[config.mk]
export PLATFORM = ihp-sg13g2
export DESIGN_NAME = counter_mod_n_updown_flat
export DESIGN_NICKNAME = d
export VERILOG_FILES = /design/src/rtl/counter_mod_n_updown_if.sv /design/src/rtl/counter_mod_n_updown.sv /design/src/flat_wrapper.sv
export SDC_FILE = /design/constraint.sdc
export NUM_CORES = 1
export LEC_CHECK = 0
export ABC_AREA = 1
export BUFFER_PORTS_ARGS = -buffer_cell sg13g2_buf_1
export CORE_AREA = 30 30 93 96
export CTS_CLUSTER_SIZE = 7
export DETAILED_ROUTE_END_ITERATION = 7
export DIE_AREA = 0 0 123 126
export GPL_TIMING_DRIVEN = 0
export HOLD_SLACK_MARGIN = 0.05
export PLACE_DENSITY = 0.68
export SLEW_MARGIN = 20
export SYNTH_ARGS = -nofsm -noshare
export SYNTH_HDL_FRONTEND = slang
export SYNTH_SLANG_ARGS = --single-unit
export TNS_END_PERCENT = 100
[constraint.sdc]
create_clock -name Clk -period 1.8 [get_ports Clk]
set_clock_uncertainty 0.2 [all_clocks]
set_input_delay 0.36 -clock Clk [delete_from_list [all_inputs] [get_ports Clk]]
set_output_delay 0.36 -clock Clk [all_outputs]
set_load 0.05 [all_outputs]
[src/rtl/counter_mod_n_updown_if.sv]
`default_nettype none
// ============================================================================
//  Module      : counter_mod_n_updown_if
//  Description : Control/status bundle for counter_mod_n_updown.
//                master : the side that drives En/Up/Sat/Load/Load_Val and
//                         observes Count/Tc/Load_Err/Wraps.
//                slave  : the counter itself.
//                With COUNTER_OVF_STICKY_EN defined, the bundle also carries
//                Ovf_Clr (master -> slave) and Ovf (slave -> master).
//  Revision    : 1.0 - initial release
// ============================================================================
interface counter_mod_n_updown_if #(
    parameter int WIDTH  = 4,
    parameter int WRAP_W = 8
) ();
    logic              En;
    logic              Up;
    logic              Sat;
    logic              Load;
    logic [WIDTH-1:0]  Load_Val;
    logic [WIDTH-1:0]  Count;
    logic              Tc;
    logic              Load_Err;
    logic [WRAP_W-1:0] Wraps;
`ifdef COUNTER_OVF_STICKY_EN
    logic              Ovf_Clr;
    logic              Ovf;
`endif

    modport master (
        output En, Up, Sat, Load, Load_Val,
`ifdef COUNTER_OVF_STICKY_EN
        output Ovf_Clr,
        input  Ovf,
`endif
        input  Count, Tc, Load_Err, Wraps
    );

    modport slave (
        input  En, Up, Sat, Load, Load_Val,
`ifdef COUNTER_OVF_STICKY_EN
        input  Ovf_Clr,
        output Ovf,
`endif
        output Count, Tc, Load_Err, Wraps
    );
endinterface
`default_nettype wire

[src/rtl/counter_mod_n_updown.sv]
`default_nettype none
// ============================================================================
//  Module      : counter_mod_n_updown
//  Description : Synchronous modulo-MODULUS up/down counter with enable,
//                parallel load, wrap/saturate mode, registered terminal-count
//                pulse, out-of-range load flag and saturating wrap counter.
//  Ports       : Clk      - rising-edge clock
//                Reset    - synchronous, active-high reset
//                bus      - counter_mod_n_updown_if.slave
//                           in : En, Up, Sat, Load, Load_Val [, Ovf_Clr]
//                           out: Count, Tc, Load_Err, Wraps [, Ovf]
//  Parameters  : WIDTH   - Count/Load_Val width (2**WIDTH >= MODULUS)
//                MODULUS - count range 0..MODULUS-1 (>= 2)
//                WRAP_W  - Wraps width
//  Options     : COUNTER_OVF_STICKY_EN - adds sticky Ovf flag set when a wrap
//                occurs while Wraps is already saturated, cleared by Ovf_Clr.
//  Revision    : 1.0 - initial release
// ============================================================================
module counter_mod_n_updown #(
    parameter int WIDTH   = 4,
    parameter int MODULUS = 16,
    parameter int WRAP_W  = 8
) (
    input  wire logic               Clk,
    input  wire logic               Reset,
    counter_mod_n_updown_if.slave   bus
);

    // Top of range; explicit compare is used even when MODULUS == 2**WIDTH.
    localparam logic [WIDTH-1:0]  c_top      = WIDTH'(MODULUS - 1);
    // MODULUS held one bit wider so the range check is valid at MODULUS == 2**WIDTH.
    localparam logic [WIDTH:0]    c_mod_ext  = (WIDTH+1)'(MODULUS);
    localparam logic [WRAP_W-1:0] c_wrap_max = '1;

    logic [WIDTH-1:0]  r_count;
    logic              r_tc;
    logic              r_load_err;
    logic [WRAP_W-1:0] r_wraps;

    logic [WIDTH-1:0]  w_count_next;
    logic              w_tc_next;
    logic              w_err_next;
    logic              w_wrap_evt;
    logic              w_load_oor;

    assign w_load_oor = ({1'b0, bus.Load_Val} >= c_mod_ext);

    // Load beats a step; Tc and Load_Err default low so both are single-cycle
    // unless the same condition recurs on the following edge.
    always_comb begin
        w_count_next = r_count;
        w_tc_next    = 1'b0;
        w_err_next   = 1'b0;
        w_wrap_evt   = 1'b0;
        if (bus.Load) begin
            if (w_load_oor) begin
                w_count_next = c_top;
                w_err_next   = 1'b1;
            end else begin
                w_count_next = bus.Load_Val;
            end
        end else if (bus.En) begin
            if (bus.Up) begin
                if (r_count == c_top) begin
                    w_tc_next = 1'b1;
                    if (!bus.Sat) begin
                        w_count_next = '0;
                        w_wrap_evt   = 1'b1;
                    end
                end else begin
                    w_count_next = r_count + 1'b1;
                end
            end else begin
                if (r_count == '0) begin
                    w_tc_next = 1'b1;
                    if (!bus.Sat) begin
                        w_count_next = c_top;
                        w_wrap_evt   = 1'b1;
                    end
                end else begin
                    w_count_next = r_count - 1'b1;
                end
            end
        end
    end

    always_ff @(posedge Clk) begin
        if (Reset) begin
            r_count    <= '0;
            r_tc       <= 1'b0;
            r_load_err <= 1'b0;
            r_wraps    <= '0;
        end else begin
            r_count    <= w_count_next;
            r_tc       <= w_tc_next;
            r_load_err <= w_err_next;
            if (w_wrap_evt && (r_wraps != c_wrap_max)) begin
                r_wraps <= r_wraps + 1'b1;
            end
        end
    end

`ifdef COUNTER_OVF_STICKY_EN
    logic r_ovf;

    // A new overflow takes precedence over a coincident clear.
    always_ff @(posedge Clk) begin
        if (Reset) begin
            r_ovf <= 1'b0;
        end else if (w_wrap_evt && (r_wraps == c_wrap_max)) begin
            r_ovf <= 1'b1;
        end else if (bus.Ovf_Clr) begin
            r_ovf <= 1'b0;
        end
    end

    assign bus.Ovf = r_ovf;
`endif

    assign bus.Count    = r_count;
    assign bus.Tc       = r_tc;
    assign bus.Load_Err = r_load_err;
    assign bus.Wraps    = r_wraps;

endmodule
`default_nettype wire

[src/flat_wrapper.sv]
// flat-port wrapper written by rule: the top's interface ports become plain ports
module counter_mod_n_updown_flat 
#(
    parameter int WIDTH   = 4,
    parameter int MODULUS = 16,
    parameter int WRAP_W  = 8
)
  (Clk, Reset, bus_En, bus_Up, bus_Sat, bus_Load, bus_Load_Val, bus_Count, bus_Tc, bus_Load_Err, bus_Wraps);
  counter_mod_n_updown_if #(.WIDTH(WIDTH), .WRAP_W(WRAP_W)) bus_i ();
  input  wire logic Clk;
  input  wire logic Reset;
  input wire logic [$bits(bus_i.En)-1:0] bus_En;
  input wire logic [$bits(bus_i.Up)-1:0] bus_Up;
  input wire logic [$bits(bus_i.Sat)-1:0] bus_Sat;
  input wire logic [$bits(bus_i.Load)-1:0] bus_Load;
  input wire logic [$bits(bus_i.Load_Val)-1:0] bus_Load_Val;
  output wire logic [$bits(bus_i.Count)-1:0] bus_Count;
  output wire logic [$bits(bus_i.Tc)-1:0] bus_Tc;
  output wire logic [$bits(bus_i.Load_Err)-1:0] bus_Load_Err;
  output wire logic [$bits(bus_i.Wraps)-1:0] bus_Wraps;
  assign bus_i.En = bus_En;
  assign bus_i.Up = bus_Up;
  assign bus_i.Sat = bus_Sat;
  assign bus_i.Load = bus_Load;
  assign bus_i.Load_Val = bus_Load_Val;
  assign bus_Count = bus_i.Count;
  assign bus_Tc = bus_i.Tc;
  assign bus_Load_Err = bus_i.Load_Err;
  assign bus_Wraps = bus_i.Wraps;
  counter_mod_n_updown #(.WIDTH(WIDTH), .MODULUS(MODULUS), .WRAP_W(WRAP_W)) u_core (.Clk(Clk), .Reset(Reset), .bus(bus_i));
endmodule
Yosys cells after proc, flatten, opt, wreduce, memory -nomap -nowiden
Index checks and enable logic that the tools add are counted.

storage, ports and cells
  flip-flop bits (word level) = 13
  word-level logic and storage cells = 32
  output and inout port bits = 14

cells by class
  mux-type cells = 16
  bitwise logic cells = 1
  equality and inequality tests = 4
  $add $sub $neg = 3
  reductions and logical operators = 5

operator list
  operator                                                            number
  4-bit 2-to-1 mux                                                    7
  1-bit 2-to-1 mux                                                    9
  8-bit by 1-bit adder with 8-bit output, second input constant       1
  4-bit != test, second input constant                                2
  8-bit != test, second input constant                                1
  4-bit by 1-bit adder with 4-bit output, second input constant       1
  4-bit equality test, second input constant                          1
  4-bit zero test                                                     1
  4-bit by 1-bit subtractor with 4-bit output, second input constant  1
  3-bit AND reduction                                                 1
  3-bit OR reduction                                                  1
  2-bit nonzero test                                                  1
  1-bit logical AND                                                   1
  1-bit inverter                                                      1

Logic depth before layout (Yosys ltp)
  depth after elaboration = 6
  mapped depth = 10

Worst setup path after synthesis
No wires, ideal clock.

  path kind = register -> register
  start = reg u_core.r_wraps[0], in the netlist u_core.bus.Wraps[0]
  end = reg u_core.r_wraps[3], in the netlist u_core.bus.Wraps[3]
  data arrival time = 1.057 ns
  data required time = 1.477 ns
  slack = 0.420 ns
  path buffers = 1
  period minus slack after synthesis = 1.380 ns
  cell stages (with the launch flop) = 10
  cells stage by stage = dfrbpq_1 > nand2_2 > nor2b_2 > nand2_2 > nor2b_2 > nand4_1 > buf_4 > nand2_2 > nand2_1 > a21oi_1

between the ends
  word-level cells in the longest chain between the ends = 2

RTL lines
  item                                                                                            line                        RTL
  start, declared                                                                                 counter_mod_n_updown.sv:38  logic [WRAP_W-1:0] r_wraps;
  start signal, assigned                                                                          counter_mod_n_updown.sv:98  r_wraps <= r_wraps + 1'b1;
  parallel branches: the longest is 2 deep, another holds 8-bit by 1-bit adder with 8-bit output  --

Several ways; the timed one is not identified.
A chain may end at the register's enable or synchronous reset.

Worst setup path after layout
  start = reg u_core.r_count[0], in the netlist u_core.bus.Count[0]
  end = reg u_core.r_wraps[6], in the netlist u_core.bus.Wraps[6]

between the ends
  word-level cells in the longest chain between the ends = 6

RTL lines
  item                                                    line                                                    RTL
  start, declared                                         counter_mod_n_updown.sv:35                              logic [WIDTH-1:0] r_count;
  start signal, assigned                                  counter_mod_n_updown.sv:94                              r_count <= w_count_next;
  4-bit equality test or 4-bit zero test (tied branches)  counter_mod_n_updown.sv:64, counter_mod_n_updown.sv:74
  1-bit 2-to-1 mux, on equally long branches              counter_mod_n_updown.sv:64, counter_mod_n_updown.sv:74
  1-bit 2-to-1 mux (*)                                    counter_mod_n_updown.sv:63                              if (bus.Up) begin
  1-bit 2-to-1 mux (*)                                    counter_mod_n_updown.sv:62                              end else if (bus.En) begin
  1-bit 2-to-1 mux (*)                                    counter_mod_n_updown.sv:55                              if (bus.Load) begin
  1-bit logical AND (*)                                   counter_mod_n_updown.sv:97                              if (w_wrap_evt && (r_wraps != c_wrap_max)) begin

Mark *: on every way between the ends. The rest lies on a longest branch, timed or not.

==> impl_results.md <==
- Min cycle time layout: approximately 1.4 ns
- Hold WS: 0.111 ns
- Number of routed nets with antenna violations: 0
- Vias in the first global route: 800
- Pins over their fanout limit: 0
- Die ar.: 0.0155 mm²
- Tap Count: 0
- Seq cells post-synth: 13
- Final WL: 3020 µm
- Die Span X: 123 µm
- Via count: 745
- Tot Pwr: 0.000587 W
- Final Cell Area: between 0.0015 and 0.002 mm²
- Worst EP arrival: 1.24 ns
- # H-tree levels: 1
- Number of fill cells in the layout: 259
- Core area: 0.00401 mm²
- CTS tree: built
- Global-route wire length before repair: 5030 µm
- Initial antenna violation count: 0
- DRC violation count after routing: 0
- Ratio of cells with drive above 1 in the final layout: around 14%
- Maximum clock frequency: between 0.7 and 0.8 GHz
- Sequential fraction of the synthesis area: 42.4%
- Vias per cell: 5.10
- Die Ht: between 100 and 150 µm
- CP endpoint kind: register
- Area occupied by multi-input gates: about 770 µm²
- Worst relative slew slack: 90.7%
- P&R area growth vs syn: 18.6%
- FF/Latch Area: 637 µm²
- TritonCTS buffer count: 3
- Register clock-pin slew on the reported worst setup and hold paths: 0.08 ns
- Slew at the pin closest to its max-slew limit: 0.232 ns
- Slew Limit Fails: 0
- Ant. Diodes: 0
- # IOs: 24
- Commonest non-fill, non-tap cell in the layout: buf_1
- CP max FO: 8
- Mapped Cells: 108
- Drt first-iter violations: 40
- Post-Syn Area: roughly 0.0015 mm²
- Drt pass-1 iters: 4
- P per Cell Area: 330 mW/mm²
- CTS Sinks: 13
- Root Buffer: buf_2
- Netlist cell types: 22
- Syn Area/Cell: approximately 14 µm²
- Period Utilization, post-route: 76.3%
- Postcts setup bufs: 0
- Required @ worst endpoint: roughly 1.7 ns
- WHS Path Cells: 2
- Port-buffer cells: 22
- Max Root-Sink Buffers: 2
- Synth Flop Type: dfrbpq_1
- Worst reg2reg path depth: 8
- RSZ-0062 raised after global routing: false
- Dpl cell area: 0.00175 mm²
- Slack of the worst reg-to-reg path: 0.43 ns
- Worst-Skew Late Latency: 0.17 ns
- Startpoint Class: register
- WL/cell: 20.7 µm
- Peak VDD IR: 2420 µV
- Layout Nets: 157
- Final setup TNS: 0 ns
- Global route overflow: 0
- Cell Rows: 17
- Global placement routability congestion: 0.485
- Initial core utilization: between 30% and 40%
- Hold-fix buffers, CTS: 0
- Hpwl dp: around 2500 µm
- Status: finished, final reports clean
- Pre-CTS setup slack: between 0.2 and 0.25 ns
- Final hold vios: 0
- Final WS setup: 0.427 ns
- All-Layer GR Usage: 2.83%
- Post_cts resized: 0
- Commonest cells after routing, fill and taps aside: buf_1, nand2_1, nand3_1
- Final setup vio count: 0
- WS Path Type: reg2reg
- LEAKAGE: roughly 140 nW
- Syn. warnings: 1
- Max_cap viols: 0
- Largest net degree at the start of global routing: 9
- Hold Crit Class: reg2reg
==> Yosys cell counts, types with 3 or more instances <==
cell type   n  area [µm²]
nand3_1    14         127
nor2_1      7        50.8
o21ai_1     3        27.2
a21oi_1    10        90.7
nor2_2      5        54.4
nor3_1      3        27.2
inv_1       7        38.1
nand2_2     7        76.2
dfrbpq_1   13         637
xnor2_1     5        72.6
nand2_1    17         123
nor2b_1     5        45.4
==> power by group <==
group          total (W)  internal, W  switching (W)
sequential      0.000407     0.000399     0.00000790
clock          0.0000953    0.0000352      0.0000599
combinational  0.0000855    0.0000261      0.0000594
==> stage by stage <==
| step | utilization [%] | instances |
|---|---|---|
| detailed placement | 43.6 | 142 |
| global route | 44.4 | 146 |
| CTS | 44.4 | 146 |
| global placement | 43.6 | 142 |
| finish | 44.4 | 146 |
| floorplan | - | 120 |
==> critical path, cell delays in order (launching register included) <==
cell	delay (ns)
dfrbpq_1	0.25
nor2_2	0.10
nand3_1	0.13
nand2_2	0.07
nand3_1	0.16
inv_4	0.08
nand2_2	0.12
nor2b_1	0.10
nor2_1	0.05
==> layer usage <==
layer / vias to the layer above / global-route usage, % / wire length [µm]
Metal2: 311 / 8.28 / 1870
Metal1: 426 / - / -
Metal5: - / 0 / 0
Metal3: 8 / 3.67 / 1130
Metal4: 0 / 0 / 22
==> state kept, by name (all words and copies together), names as in the netlist <==
register and flops:
u_core.bus.Tc 1, u_core.bus.Count 4, u_core.bus.Wraps 8
==> layout make-up <==
type                    instances  share of cell area, %
clock inverters                 1                  0.306
tie cells                      14                   5.71
inverters                       9                   3.36
repair buffers                 22                   8.97
clock buffers                   3                   1.53
flip-flops and latches         13                   35.8
multi-input cells              82                   43.1
plain buffers                   2                   1.22
==> cell families (layout without fill, tap and decap cells) <==
| group | count (synthesis) | after routing | share of synthesized area [%] |
|---|---|---|---|
| XOR/XNOR | 6 | 6 | 5.80 |
| buffers and inverters | 11 | 37 | 5.44 |
| other | 2 | 14 | 0.967 |
| AO/OA/AOI/OAI | 14 | 14 | 8.58 |
| flip-flops | 13 | 13 | 42.4 |
| AND/OR/NAND/NOR | 62 | 62 | 36.8 |
==> worst paths after layout <==
path	to	start
worst min register to register	u_core.bus.Wraps[7]$_SDFFE_PP0P_	u_core.bus.Wraps[7]$_SDFFE_PP0P_
worst min-delay path	u_core.bus.Wraps[7]$_SDFFE_PP0P_	u_core.bus.Wraps[7]$_SDFFE_PP0P_
worst max register to register	u_core.bus.Wraps[6]$_SDFFE_PP0P_	u_core.bus.Count[0]$_SDFFE_PP0P_
worst max-delay path	u_core.bus.Wraps[6]$_SDFFE_PP0P_	u_core.bus.Count[0]$_SDFFE_PP0P_
Note: power is estimated with default switching activity, not from simulation.
